File: src/rtl/tt_edge_capture_pkg.sv
// Shared types and constants for the edge-capture tile.
package tt_edge_capture_pkg;

  typedef enum logic [1:0] {
    IDLE  = 2'd0,
    ARM   = 2'd1,
    COUNT = 2'd2,
    DONE  = 2'd3
  } state_e;

  localparam int unsigned BUSY_BIT = 0;
  localparam int unsigned DONE_BIT = 1;
  localparam int unsigned OVF_BIT  = 2;

  localparam logic [7:0] UIO_OE_MASK = 8'h07;

  function automatic logic [7:0] sel_byte(input logic [15:0] word, input logic hi);
    return hi ? word[15:8] : word[7:0];
  endfunction

endpackage

File: src/rtl/edge_sync_detect.sv
// Two-flop synchronizer followed by a rising-edge register; one-cycle pulse per rise.
module edge_sync_detect (
  input  logic i_clk,
  input  logic i_rst_n,
  input  logic i_sig,
  output logic o_edge_pulse
);

  logic r_s1;
  logic r_s2;
  logic r_s3;

  always_ff @(posedge i_clk or negedge i_rst_n) begin
    if (!i_rst_n) begin
      r_s1 <= 1'b0;
      r_s2 <= 1'b0;
      r_s3 <= 1'b0;
    end else begin
      r_s1 <= i_sig;
      r_s2 <= r_s1;
      r_s3 <= r_s2;
    end
  end

  assign o_edge_pulse = r_s2 & ~r_s3;

endmodule

File: src/rtl/tt_um_edge_capture.sv
// Gated rising-edge counter: counts sig_in edges over a programmable window and
// latches the total for byte-wise readout.
module tt_um_edge_capture
  import tt_edge_capture_pkg::*;
#(
  parameter int unsigned GATE_UNIT = 16,
  parameter int unsigned CNT_W     = 16
) (
  input  logic       clk,
  input  logic       rst_n,
  input  logic       ena,
  input  logic [7:0] ui_in,
  output logic [7:0] uo_out,
  input  logic [7:0] uio_in,
  output logic [7:0] uio_out,
  output logic [7:0] uio_oe
);

  localparam int unsigned GW = $clog2(32 * GATE_UNIT);
  localparam logic [CNT_W-1:0] CNT_MAX = '1;

  logic             w_edge_pulse;
  logic             w_start_edge;
  logic             w_at_max;
  logic [CNT_W-1:0] w_cnt_next;
  logic [GW-1:0]    w_gate_load;
  logic [7:0]       w_uio_out;
  logic             w_unused;

  state_e           r_state;
  logic             r_start_q;
  logic             r_busy;
  logic             r_done;
  logic             r_ovf;
  logic [CNT_W-1:0] r_edge_cnt;
  logic [GW-1:0]    r_gate;
  logic [15:0]      r_result;

  edge_sync_detect u_sig_sync (
    .i_clk        (clk),
    .i_rst_n      (rst_n),
    .i_sig        (ui_in[0]),
    .o_edge_pulse (w_edge_pulse)
  );

  assign w_start_edge = ui_in[1] & ~r_start_q;
  assign w_at_max     = (r_edge_cnt == CNT_MAX);
  assign w_cnt_next   = (w_edge_pulse && !w_at_max) ? r_edge_cnt + CNT_W'(1) : r_edge_cnt;
  assign w_gate_load  = GW'((32'(ui_in[7:3]) + 32'd1) * GATE_UNIT - 32'd1);

  // Resets high so a start held through reset release does not arm a window.
  always_ff @(posedge clk or negedge rst_n) begin
    if (!rst_n) begin
      r_start_q <= 1'b1;
    end else begin
      r_start_q <= ui_in[1];
    end
  end

  always_ff @(posedge clk or negedge rst_n) begin
    if (!rst_n) begin
      r_state    <= IDLE;
      r_busy     <= 1'b0;
      r_done     <= 1'b0;
      r_ovf      <= 1'b0;
      r_edge_cnt <= '0;
      r_gate     <= '0;
      r_result   <= '0;
    end else if (ena) begin
      case (r_state)
        IDLE: begin
          if (w_start_edge) r_state <= ARM;
        end
        ARM: begin
          r_edge_cnt <= '0;
          r_gate     <= w_gate_load;
          r_busy     <= 1'b1;
          r_done     <= 1'b0;
          r_ovf      <= 1'b0;
          r_state    <= COUNT;
        end
        COUNT: begin
          r_edge_cnt <= w_cnt_next;
          if (w_edge_pulse && w_at_max) r_ovf <= 1'b1;
          // Final cycle of the window still contributes its edge.
          if (r_gate == '0) begin
            r_result <= 16'(w_cnt_next);
            r_busy   <= 1'b0;
            r_done   <= 1'b1;
            r_state  <= DONE;
          end else begin
            r_gate <= r_gate - GW'(1);
          end
        end
        DONE: begin
          if (w_start_edge) r_state <= ARM;
        end
        default: r_state <= IDLE;
      endcase
    end
  end

  always_comb begin
    w_uio_out           = '0;
    w_uio_out[BUSY_BIT] = r_busy;
    w_uio_out[DONE_BIT] = r_done;
    w_uio_out[OVF_BIT]  = r_ovf;
  end

  assign uo_out   = sel_byte(r_result, ui_in[2]);
  assign uio_out  = w_uio_out;
  assign uio_oe   = UIO_OE_MASK;
  assign w_unused = ^uio_in;

endmodule

File: config.mk
export PLATFORM = asap7
export DESIGN_NAME = tt_um_edge_capture
export DESIGN_NICKNAME = d
export VERILOG_FILES = /design/src/rtl/tt_edge_capture_pkg.sv /design/src/rtl/edge_sync_detect.sv /design/src/rtl/tt_um_edge_capture.sv
export SDC_FILE = /design/constraint.sdc
export NUM_CORES = 1
export LEC_CHECK = 0
export BUFFER_PORTS_ARGS = -buffer_cell BUFx2_ASAP7_75t_R
export CORE_MARGIN = 2.5
export CORE_UTILIZATION = 59
export CORNER = BC
export DETAILED_ROUTE_END_ITERATION = 10
export PLACE_DENSITY = 0.82
export SLEW_MARGIN = 20
export SYNTH_ARGS = -nofsm -noshare
export SYNTH_HDL_FRONTEND = slang
export SYNTH_HIERARCHICAL = 1
export SYNTH_MINIMUM_KEEP_SIZE = 0
export SYNTH_SLANG_ARGS = --single-unit
File: constraint.sdc
# times in ps, capacitances in fF
create_clock -name clk -period 310 [get_ports clk]
set_clock_uncertainty 10 [all_clocks]
set_input_delay 15.5 -clock clk [delete_from_list [all_inputs] [get_ports clk]]
set_output_delay 15.5 -clock clk [all_outputs]
set_load 5 [all_outputs]
======== Word level (Yosys, flattened, before mapping) ========
Index checks and enable logic that the tools add are counted.
storage, ports and cells
  memory bits (writable) .................. 0
  input bits .............................. 19
  memory bits (read-only) ................. 0
  latch bits .............................. 0
  register bits after elaboration ......... 50
  logic and storage cells ................. 54
  memories ................................ 0
operators by class
  shifts and indexed selects .............. 0
  bitwise logic cells ..................... 4
  equality and inequality tests ........... 8
  muxes and demuxes ....................... 14
  order comparisons ....................... 0
  reductions and logical operators ........ 13
  add/sub/neg operators ................... 4
  multiply operators ...................... 0
  div/mod/pow operators ................... 0
operators by type and width
  kind                   number
  $pmux 16 s2            1
  $pmux 9 s2             1
  $sub 9x1->9 const B    2
  $add 16x1->16 const B  1
  $eq 16x16->1 const B   1
  $mux 16                1
  $reduce_and 3->1       5
  $logic_not 9->1        1
  $mux 9                 1
  $mux 8                 1
  $ne 2x2->1 const B     3
  $pmux 1 s2             3
  $pmux 2 s3             1
  $add 5x1->5 const B    1
  $eq 2x2->1 const B     2
  $mux 2                 2
  $mux 1                 3
  $and 1x1->1            2
  $eq 2x1->1 const B     1
  $logic_and 1x1->1      2
  $logic_not 2->1        1
  $ne 2x1->1 const B     1
  $not 1->1              2
  $reduce_and 2->1       1
  3 further kinds        3

======== Depth between registers and ports, before layout ========
Gate-level depths: netlist of the first run.
  depth after elaboration ................. 5
  gate-level depth with buffers ........... 8
  mapped depth without buffers ............ 7

======== Modules after synthesis ========
The synthesis of the first run kept the hierarchy.
by module, submodules not included
  module              cells each  times used  seq. area each (um^2)  area each (um^2)
  tt_um_edge_capture  319         1           17.817                 42.544
  edge_sync_detect    7           1           1.137                  1.458

======== Worst setup path before layout of the first run ========
No wires, ideal clock.
  path kind ............................... reg-to-reg
  from .................................... reg r_gate[0]
  to ...................................... reg r_result[14]
  setup time .............................. 14.6 ps
  data arrival time ....................... 203.5 ps
  slack ................................... 81.9 ps
  required time ........................... 285.4 ps
  clock period less this slack ............ 228.1 ps
  buffers on the path ..................... 3
  cell stages (with the launch flop) ...... 8
  path through ............................ DFFASRHQNx1 -> AND5x1 -> AND3x1 -> BUFx3 -> AND2x2 -> BUFx3 -> BUFx4f -> AO21x2
between the ends
  word-level cells in the longest chain between the ends .. 2
ends and longest elaborated chain
  element                     line                      source
  start: declaration          tt_um_edge_capture.sv:36  logic [GW-1:0] r_gate;
  start signal: assignment    tt_um_edge_capture.sv:76  r_gate <= w_gate_load;
  start signal: assignment    tt_um_edge_capture.sv:92  r_gate <= r_gate - GW'(1);
  $logic_not 9->1             tt_um_edge_capture.sv:86  if (r_gate == '0) begin
  $reduce_and 3->1 (no line)  -
  end signal: assignment      tt_um_edge_capture.sv:87  r_result <= 16'(w_cnt_next);
  end: declaration            tt_um_edge_capture.sv:37  logic [15:0] r_result;
Every way passes these cells.
A chain may end at the register's enable or synchronous reset.

======== Worst setup path after layout of the first run ========
  from .................................... reg r_gate[0]
  to ...................................... reg r_result[12]
Same word-level chain as after synthesis.

==> run metrics, run 1 <==
min Tclk post-route approximately 270 ps; gpl congestion about 0.56; final-stage net count 430; fraction of layout cells with a size suffix above 1 roughly 29%; library cell used as clock root buffer BUFx2; Mean Syn Cell Area around 0.13 sq um; # H-tree levels 2; dominant register cell in the synthesized netlist DFFASRHQNx1; worst min-delay path class primary input to flop; Final Hold Viols 0; maximum fanout along the worst path 20; Finished Cell Area about 50 sq um; vias after detailed routing 3122; sequential fraction of the synthesis area ~43%; number of synthesized register bits 50; Syn Inst Count around 330; filler-free cell count of the finished design 474; number of instances resized during post-cts repair 0; Arr. time, crit path roughly 290 ps; CP Class flop to flop; Finish-stage setup viols 0; crit share post-route roughly 86%; number of pins with negative max-slew slack in the final report 0; setup repair after global routing missed its margin no; slowest stage cell, crit path DFFASRHQNx1; number of rows in the core area 31; pre-CTS setup slack between 50 and 60 ps; antenna diode instance count 0; TritonCTS clock tree done; commonest cells after routing, fill and taps aside 54 x BUFx2, 53 x TIEHIx1, 50 x DFFASRHQNx1, 40 x INVx1, 32 x AO21x1; DRC viols 0; critical path required time around 330 ps; placed cells 439; cell area after placement around 48 sq um; placeable core region 71.9 sq um; actual slew at the worst max-slew pin just under 90 ps; Synth Cell Area roughly 44 sq um; final setup margin ~44 ps; normalized max-slew margin 72.5%; DRT Pass-1 Iters 4; clock transition at the registers of the reported paths approximately 34 ps; Worst-Skew Late Latency between 40 and 50 ps; leading area contributor after synthesis DFFASRHQNx1; total routing resource utilization after global routing approximately 5.7%; total of fill cells in the finished design approximately 400; DIE AREA ~190 sq um; worst IR drop on VDD 2.42 mV; number of global-route vias before repair roughly 2900; most common cell after layout, fill and taps aside BUFx2; maximum number of pins on one net before global-route repair 28; number of sinks handled by clock tree synthesis 50; Bufs on Longest Clock Path 2; routed wire length per instance around 1.8 um; number of port buffers 21; number of buffers created by CTS 5; kind of start point of the critical path flop; family of cells with the greatest summed delay on the critical path simple AND/OR/NAND/NOR gates; capturing element type of the critical path flop; result of the run finished clean; count of different cell masters after synthesis 40; largest stage delay on the critical path 61 ps; Die Ht ~14 um; Top Ports 43; critical-path cell list AND5x1, AND3x1, AND2x2, AND3x1, AO21x1; chip width approximately 14 um; Achievable Freq ~3800 MHz; CP Launch Point r_gate[0]$_DFFE_PN0P_; Crit path buffers/inverters 0; synthesis-to-finish area growth 14.2%; reported max-cap violation count 0; first-pass GRT wire length 1390 um; final global-route overflow total 0; antenna-violating nets left 0; final-layout setup total negative slack 0 ps; initial standard-cell utilization of the core roughly 61%; Static Leak around 25 nW; post-synthesis async set-or-reset flop share between 90% and 100%; Yosys warning total 33; total half-perimeter wirelength after legalization and detailed placement 617 um; post-CTS setup-driven buffer insertion count 0; Synth area leaders DFFASRHQNx1 43%, AO21x1 6.4%, OA21x2 6.0%; post-DR vias/cell between 6 and 7; cell type with the highest occurrence count on the critical path AND3x1; Routed WL 848 um; power density relative to cell area 9060 nW/um^2; launch instance of the worst register-to-register path r_gate[0]$_DFFE_PN0P_; Total Power ~0.46 mW; Starting DRT DRC Count 131; top cell type's share of synthesized area 43.1%; startpoint of the worst hold path ena
## kinds of logic after synthesis
family,after synthesis,share of synthesized area (%)
other,3,0.298
AO/OA/AOI/OAI,101,24.5
XOR/XNOR,8,2.95
buffers and inverters,74,9.94
flip-flops,50,43.1
AND/OR/NAND/NOR,90,19.3
## routing by layer
metal / GRT usage (%) / routed length (um)
M7: 0 / 0
M6: 0 / 0
M5: 1.37 / 22
M4: 1.86 / 87
M3: 11.6 / 427
M2: 12.7 / 311
## final timing paths
kind                                        endpoint  slack (ps)  cells after the start
min                               r_busy$_DFFE_PN0P_         0.8                      4
max in group asynchronous   r_result[15]$_DFFE_PN0P_         246                      5
max                         r_result[12]$_DFFE_PN0P_          44                      5
max reg2reg                 r_result[12]$_DFFE_PN0P_          44                      5
min reg2reg                u_sig_sync/r_s2$_DFF_PN0_          22                      1
min in group asynchronous        r_start_q$_DFF_PN1_         0.8                      5
## cell usage after synthesis (2+ instances only)
master	number
OR4x1	8
AND3x1	16
AND2x2	8
OAI22x1	2
BUFx4f	2
NOR2x1	9
OR5x1	2
OAI21x1	15
TIEHIx1	2
XNOR2x2	5
AO32x1	4
DFFASRHQNx1	50
OA21x2	26
AND5x1	4
AOI21x1	8
AOI211x1	2
AO21x2	2
NAND2x1	19
AOI22x1	2
OA211x2	5
OR3x1	10
XOR2x2	2
OR4x2	2
BUFx2	28
AO21x1	32
AND4x1	5
OR2x2	2
BUFx3	3
INVx1	40
## power by group
| group | leakage, nW | internal (mW) | switching, mW |
|---|---|---|---|
| Combinational | 19.3 | 0.0535 | 0.0610 |
| Sequential | 5.47 | 0.199 | 0.0313 |
| Clock | 0.375 | 0.0304 | 0.0798 |
## worst register-to-register path, stage by stage, from the launching register on
cell	delay, ps
DFFASRHQNx1	61
AND5x1	46
AND3x1	46
AND2x2	45
AND3x1	34
AO21x1	13
## timing repair
item	in CTS	in global routing
endpoints found under the hold margin	38	1
hold buffers	26	1
setup endpoints to repair	0	0
## state kept, by name (all words and copies together), names as in the netlist, 2 cells and up
signal      flops
r_result       16
r_edge_cnt     16
r_gate          9
r_state         2
## per-stage QoR
stage	hold WS [ps]	util [%]
floorplan	-20.3	-
global placement	6.58	66.4
detailed placement	6.72	66.4
CTS	0.129	69.8
global route	0.602	69.9
finish	0.755	69.9
## area by class of cell
class / count / area (sq um) / share of cell area, %
multi-input cells: 199 / 20.5 / 40.9
flip-flops and latches: 50 / 19.0 / 37.7
repair buffers: 51 / 3.76 / 7.48
tie cells: 63 / 2.76 / 5.48
inverters: 41 / 1.84 / 3.66
well taps: 62 / 1.81 / 3.60
clock buffers: 6 / 0.437 / 0.870
clock inverters: 2 / 0.160 / 0.319
No activity file was read; power rests on OpenSTA's default activity.
==> run 2: changes to the inputs <==
==> constraint.sdc (replaced) <==
# times in ps, capacitances in fF
create_clock -name clk -period 277 [get_ports clk]
set_clock_uncertainty 10 [all_clocks]
set_input_delay 13.85 -clock clk [delete_from_list [all_inputs] [get_ports clk]]
set_output_delay 13.85 -clock clk [all_outputs]
set_load 5 [all_outputs]
==> run metrics, run 2 (same netlist as run 1, synthesis figures left out) <==
setup repair after global routing missed its margin no; result of the run finished clean; critical-path cell list AND5x1, AND3x1, BUFx3, OAI21x1, AND5x1, AOI21x1; largest stage delay on the critical path 62 ps (about the same); number of port buffers 21 (unchanged); kind of start point of the critical path flop; Total Power 0.545 mW (+20%); total of fill cells in the finished design 402 (-0.25%); DRC viols 0 (unchanged); minimum hold slack 1.69 ps (+0.934 ps); chip width 13.6 um (unchanged); power density relative to cell area 10700 nW/um^2 (+18%); # H-tree levels 2 (unchanged); total routing resource utilization after global routing 5.53% (-0.17 points); number of global-route vias before repair 2879 (+0.88%); library cell used as clock root buffer BUFx2; Starting DRT DRC Count 144 (+9.9%); Bufs on Longest Clock Path 2 (unchanged); number of sinks handled by clock tree synthesis 50 (unchanged); commonest cells after routing, fill and taps aside 54 x BUFx2, 53 x TIEHIx1, 50 x DFFASRHQNx1, 40 x INVx1, 32 x AO21x1; Arr. time, crit path 272 ps (-15 ps); instance count on the critical path 6 (+1); portion of total power attributed to combinational logic 24.1% (-1.0 points); Int Power 0.352 mW (+24%); clock transition at the registers of the reported paths 38 ps (+4 ps); switching part of the total 35.3% (-2.5 points); number of pins with negative max-slew slack in the final report 0 (unchanged); most common cell after layout, fill and taps aside BUFx2; Crit path buffers/inverters 1 (+1); Regs by FF count r_edge_cnt (16), r_result (16), r_gate (9); part of the power in registers 47.0% (-3.7 points); final-layout setup total negative slack 0 ps (unchanged); routed wire length per instance 1.74 um (-2.8%); Clock Power Share 28.9% (+4.7 points); number of instances resized during post-cts repair 0 (unchanged); maximum fanout along the worst path 10 (-50%); number of buffers created by CTS 5 (unchanged); Final Hold Viols 0 (unchanged); final global-route overflow total 0 (unchanged); Finish-stage setup viols 0 (unchanged); critical path required time 296 ps (-35 ps); post-DR vias/cell 6.62 (+0.53%); slowest stage cell, crit path DFFASRHQNx1; Static Leak 25.8 nW (+2.7%); worst IR drop on VDD 3.22 mV (+33%); initial standard-cell utilization of the core 61.2% (unchanged); fraction of layout cells with a size suffix above 1 29.6% (+0.68 points); reported max-cap violation count 0 (unchanged); Achievable Freq 3940 MHz (+5.0%); CP Class flop to flop; worst min-delay path class primary input to asynchronous set/reset pin; capturing element type of the critical path flop; crit share post-route 91.6% (+5.6 points); worst-case reg-to-reg path depth 6 (+1); post-CTS setup-driven buffer insertion count 0 (unchanged); antenna-violating nets left 0 (unchanged); min Tclk post-route 254 ps (-12.8 ps); vias after detailed routing 3165 (+1.4%); first-pass GRT wire length 1370 um (-1.4%); Die Ht 13.6 um (unchanged); antenna diode instance count 0 (unchanged); net switching power figure 0.192 mW (+12%); Worst-Skew Late Latency 44 ps (+2 ps); filler-free cell count of the finished design 478 (+0.84%); actual slew at the worst max-slew pin 107 ps (+18.5 ps); placed cells 442 (+0.68%); family of cells with the greatest summed delay on the critical path simple AND/OR/NAND/NOR gates; cell type with the highest occurrence count on the critical path AND5x1; final-stage net count 434 (+0.93%); normalized max-slew margin 66.7% (-5.8 points); Top Ports 43 (unchanged); Routed WL 831 um (-2.0%); DRT Pass-1 Iters 4 (unchanged); area of the multi-input gates 20.5 sq um (unchanged); number of rows in the core area 31 (unchanged); synthesis-to-finish area growth 15.6%; Sequential cell area 19.0 sq um (unchanged); TritonCTS clock tree done; DIE AREA 186 sq um (unchanged); total half-perimeter wirelength after legalization and detailed placement 601 um (-2.5%); maximum number of pins on one net before global-route repair 32 (+14%); placeable core region 71.9 sq um (unchanged); CTS hold repair buffers 28 (+7.7%); gpl congestion 0.573 (+3.2%)
-- run 2: metal layers --
| layer | track usage [%] | vias up | wire, um |
|---|---|---|---|
| M1 | - | 1217 | - |
| M7 | 0 | - | 0 |
| M2 | 12.4 | 1707 | 301 |
| M5 | 1.10 | 0 | 23 |
| M3 | 11.3 | 217 | 413 |
| M4 | 1.89 | 24 | 93 |
| M6 | 0 | 0 | 0 |
-- run 2: area by class of cell --
| cell class | instances | share of cell area (%) |
|---|---|---|
| multi-input cells | 199 | 40.4 |
| clock inverters | 1 | 0.172 |
| tie cells | 63 | 5.42 |
| clock buffers | 7 | 1.52 |
| flip-flops and latches | 50 | 37.3 |
| inverters | 41 | 3.61 |
| well taps | 62 | 3.56 |
| repair buffers | 55 | 8.06 |
-- run 2: power by group through the flow --
stage	clock network (mW)	registers [mW]	logic, mW
after floorplan	0	0.253	0.116
after global placement	0	0.261	0.121
after detailed placement	0	0.261	0.122
after CTS	0.159	0.255	0.130
after global routing	0.167	0.258	0.138
final	0.157	0.256	0.131
-- run 2: metrics by stage --
stage / setup slack [ps] / util (%) / instance area, sq um
2_1_floorplan: 48.9 / - / 46.6
3_3_place_gp: 37.7 / 66.7 / 48.0
3_5_place_dp: 36.3 / 66.7 / 48.0
4_1_cts: 30.2 / 70.8 / 50.9
5_1_grt: 20.0 / 70.8 / 50.9
6_report: 23.4 / 70.8 / 50.9
-- run 2: final timing paths --
kind / startpoint / end / slack (ps)
min in group clk: ui_in[0] / u_sig_sync/r_s1$_DFF_PN0_ / 2
max reg2reg: r_gate[0]$_DFFE_PN0P_ / r_gate[2]$_DFFE_PN0P_ / 23
max: r_gate[0]$_DFFE_PN0P_ / r_gate[2]$_DFFE_PN0P_ / 23
min: rst_n / r_start_q$_DFF_PN1_ / 2
max in group asynchronous: rst_n / r_edge_cnt[14]$_DFFE_PN0P_ / 204
min reg2reg: u_sig_sync/r_s1$_DFF_PN0_ / u_sig_sync/r_s2$_DFF_PN0_ / 22
-- run 2: worst register-to-register path, stage by stage (launching register included) --
cell         delay, ps
DFFASRHQNx1         62
AND5x1              46
AND3x1              33
BUFx3               22
OAI21x1             23
AND5x1              33
AOI21x1              9
==> run 3: changes to the inputs <==
==> constraint.sdc (replaced) <==
# times in ps, capacitances in fF
create_clock -name clk -period 270 [get_ports clk]
set_clock_uncertainty 10 [all_clocks]
set_input_delay 13.5 -clock clk [delete_from_list [all_inputs] [get_ports clk]]
set_output_delay 13.5 -clock clk [all_outputs]
set_load 5 [all_outputs]
==> run metrics, run 3 (same netlist as run 1, synthesis figures left out) <==
DIE AREA 186 sq um (unchanged); placed cells 444 (+0.45%); final-layout setup total negative slack 0 ps (unchanged); initial standard-cell utilization of the core 61.2% (unchanged); DRC viols 0 (unchanged); Finished Cell Area 50.9 sq um (+0.17%); fraction of layout cells with a size suffix above 1 29.7% (+0.17 points); filler-free cell count of the finished design 479 (+0.21%); library cell used as clock root buffer BUFx2; gpl congestion 0.589 (+2.8%); Arr. time, crit path 263 ps (-9 ps); result of the run finished clean; actual slew at the worst max-slew pin 108 ps (+1.57 ps); Starting DRT DRC Count 142 (-1.4%); crit share post-route 90.7% (-0.86 points); worst IR drop on VDD 3.16 mV (-1.9%); worst min-delay path class primary input to flop; final-stage net count 435 (+0.23%); placeable core region 71.9 sq um (unchanged); cell area after placement 48.1 sq um (+0.36%); Top Ports 43 (unchanged); Static Leak 26.0 nW (+0.83%); most common cell after layout, fill and taps aside BUFx2; kind of start point of the critical path flop; number of rows in the core area 31 (unchanged); vias after detailed routing 3234 (+2.2%); maximum number of pins on one net before global-route repair 32 (unchanged); Regs by FF count r_edge_cnt (16), r_result (16), r_gate (9); first-pass GRT wire length 1420 um (+3.8%); DRT Pass-1 Iters 4 (unchanged); maximum fanout along the worst path 7 (-3); TritonCTS clock tree done; # H-tree levels 2 (unchanged); Final Hold Viols 0 (unchanged); chip width 13.6 um (unchanged); slack of the worst reg-to-reg path 25 ps (+2 ps); Total Power 0.557 mW (+2.3%); reported max-cap violation count 0 (unchanged); Die Ht 13.6 um (unchanged); Routed WL 869 um (+4.6%); final global-route overflow total 0 (unchanged); critical path required time 288 ps (-8 ps); total half-perimeter wirelength after legalization and detailed placement 624 um (+3.8%); antenna diode instance count 0 (unchanged); number of port buffers 21 (unchanged); number of buffers created by CTS 5 (unchanged); number of sinks handled by clock tree synthesis 50 (unchanged); routed wire length per instance 1.81 um (+4.4%); number of global-route vias before repair 2974 (+3.3%); post-DR vias/cell 6.75 (+2.0%); Achievable Freq 4080 MHz (+3.6%); normalized max-slew margin 66.2% (-0.49 points); post-CTS setup-driven buffer insertion count 0 (unchanged); power density relative to cell area 10900 nW/um^2 (+2.2%); min Tclk post-route 245 ps (-8.73 ps); total routing resource utilization after global routing 5.75% (+0.22 points); number of instances resized during post-cts repair 0 (unchanged); clock transition at the registers of the reported paths 32 ps (-7 ps); antenna-violating nets left 0 (unchanged); synthesis-to-finish area growth 15.8%; Bufs on Longest Clock Path 2 (unchanged); setup repair after global routing missed its margin no; Finish-stage setup viols 0 (unchanged); CP Class flop to flop; capturing element type of the critical path flop; number of pins with negative max-slew slack in the final report 0 (unchanged); Worst-Skew Late Latency 42 ps (-2 ps); commonest cells after routing, fill and taps aside 54 x BUFx2, 53 x TIEHIx1, 50 x DFFASRHQNx1, 40 x INVx1, 32 x AO21x1
run 3: worst max-delay path, stage by stage (launching register included):
cell and delay, ps:
DFFASRHQNx1 58, OR5x1 51, OR4x1 30, OR5x2 47
OR3x1 26, OAI21x1 7
run 3: stage by stage:
step / hold slack, ps / util [%] / worst slack (ps)
floorplan: -22.3 / - / 41.9
global placement: 4.60 / 67.0 / 31.7
detailed placement: 4.69 / 67.0 / 31.4
CTS: 0.887 / 70.9 / 26.4
global route: 0.0454 / 70.9 / 19.9
finish: 1.88 / 70.9 / 25.1
run 3: what timing repair did:
item                                    in CTS  in global routing
hold endpoints to repair                    42                  0
hold buffers                                27                  0
endpoints found under the setup margin       0                  0
run 3: cell type report:
| class | count | area [sq um] |
|---|---|---|
| fillers | 388 | 20.9 |
| well taps | 62 | 1.81 |
| multi-input cells | 199 | 20.5 |
| flip-flops and latches | 50 | 19.0 |
| clock buffers | 8 | 0.846 |
| tie cells | 63 | 2.76 |
| repair buffers | 56 | 4.20 |
| inverters | 41 | 1.84 |
run 3: final timing paths:
check,start,end,cells after the start
hold reg to reg,u_sig_sync/r_s1$_DFF_PN0_,u_sig_sync/r_s2$_DFF_PN0_,1
max in group asynchronous,rst_n,r_edge_cnt[14]$_DFFE_PN0P_,5
setup reg to reg,r_edge_cnt[1]$_DFFE_PN0P_,r_edge_cnt[14]$_DFFE_PN0P_,5
hold / removal,ui_in[7],r_gate[8]$_DFFE_PN0P_,4
setup / recovery,r_edge_cnt[1]$_DFFE_PN0P_,r_edge_cnt[14]$_DFFE_PN0P_,5
min in group asynchronous,rst_n,r_start_q$_DFF_PN1_,5
run 3: layer usage:
| layer | routed length [um] | part of all wire [%] | GRT usage, % | vias to the layer above |
|---|---|---|---|---|
| M6 | 0 | 0 | 0 | 0 |
| M7 | 0 | 0 | 0 | - |
| M5 | 24 | 2.8 | 1.37 | 0 |
| M1 | - | - | - | 1218 |
| M2 | 305 | 35 | 12.2 | 1788 |
| M3 | 451 | 52 | 12.3 | 200 |
| M4 | 88 | 10 | 1.91 | 28 |
run 3: where the power goes:
group / total, mW / switching, mW / internal (mW)
Clock: 0.159 / 0.0872 / 0.0718
Sequential: 0.262 / 0.0330 / 0.229
Combinational: 0.136 / 0.0733 / 0.0631
Total: 0.557 / 0.194 / 0.364
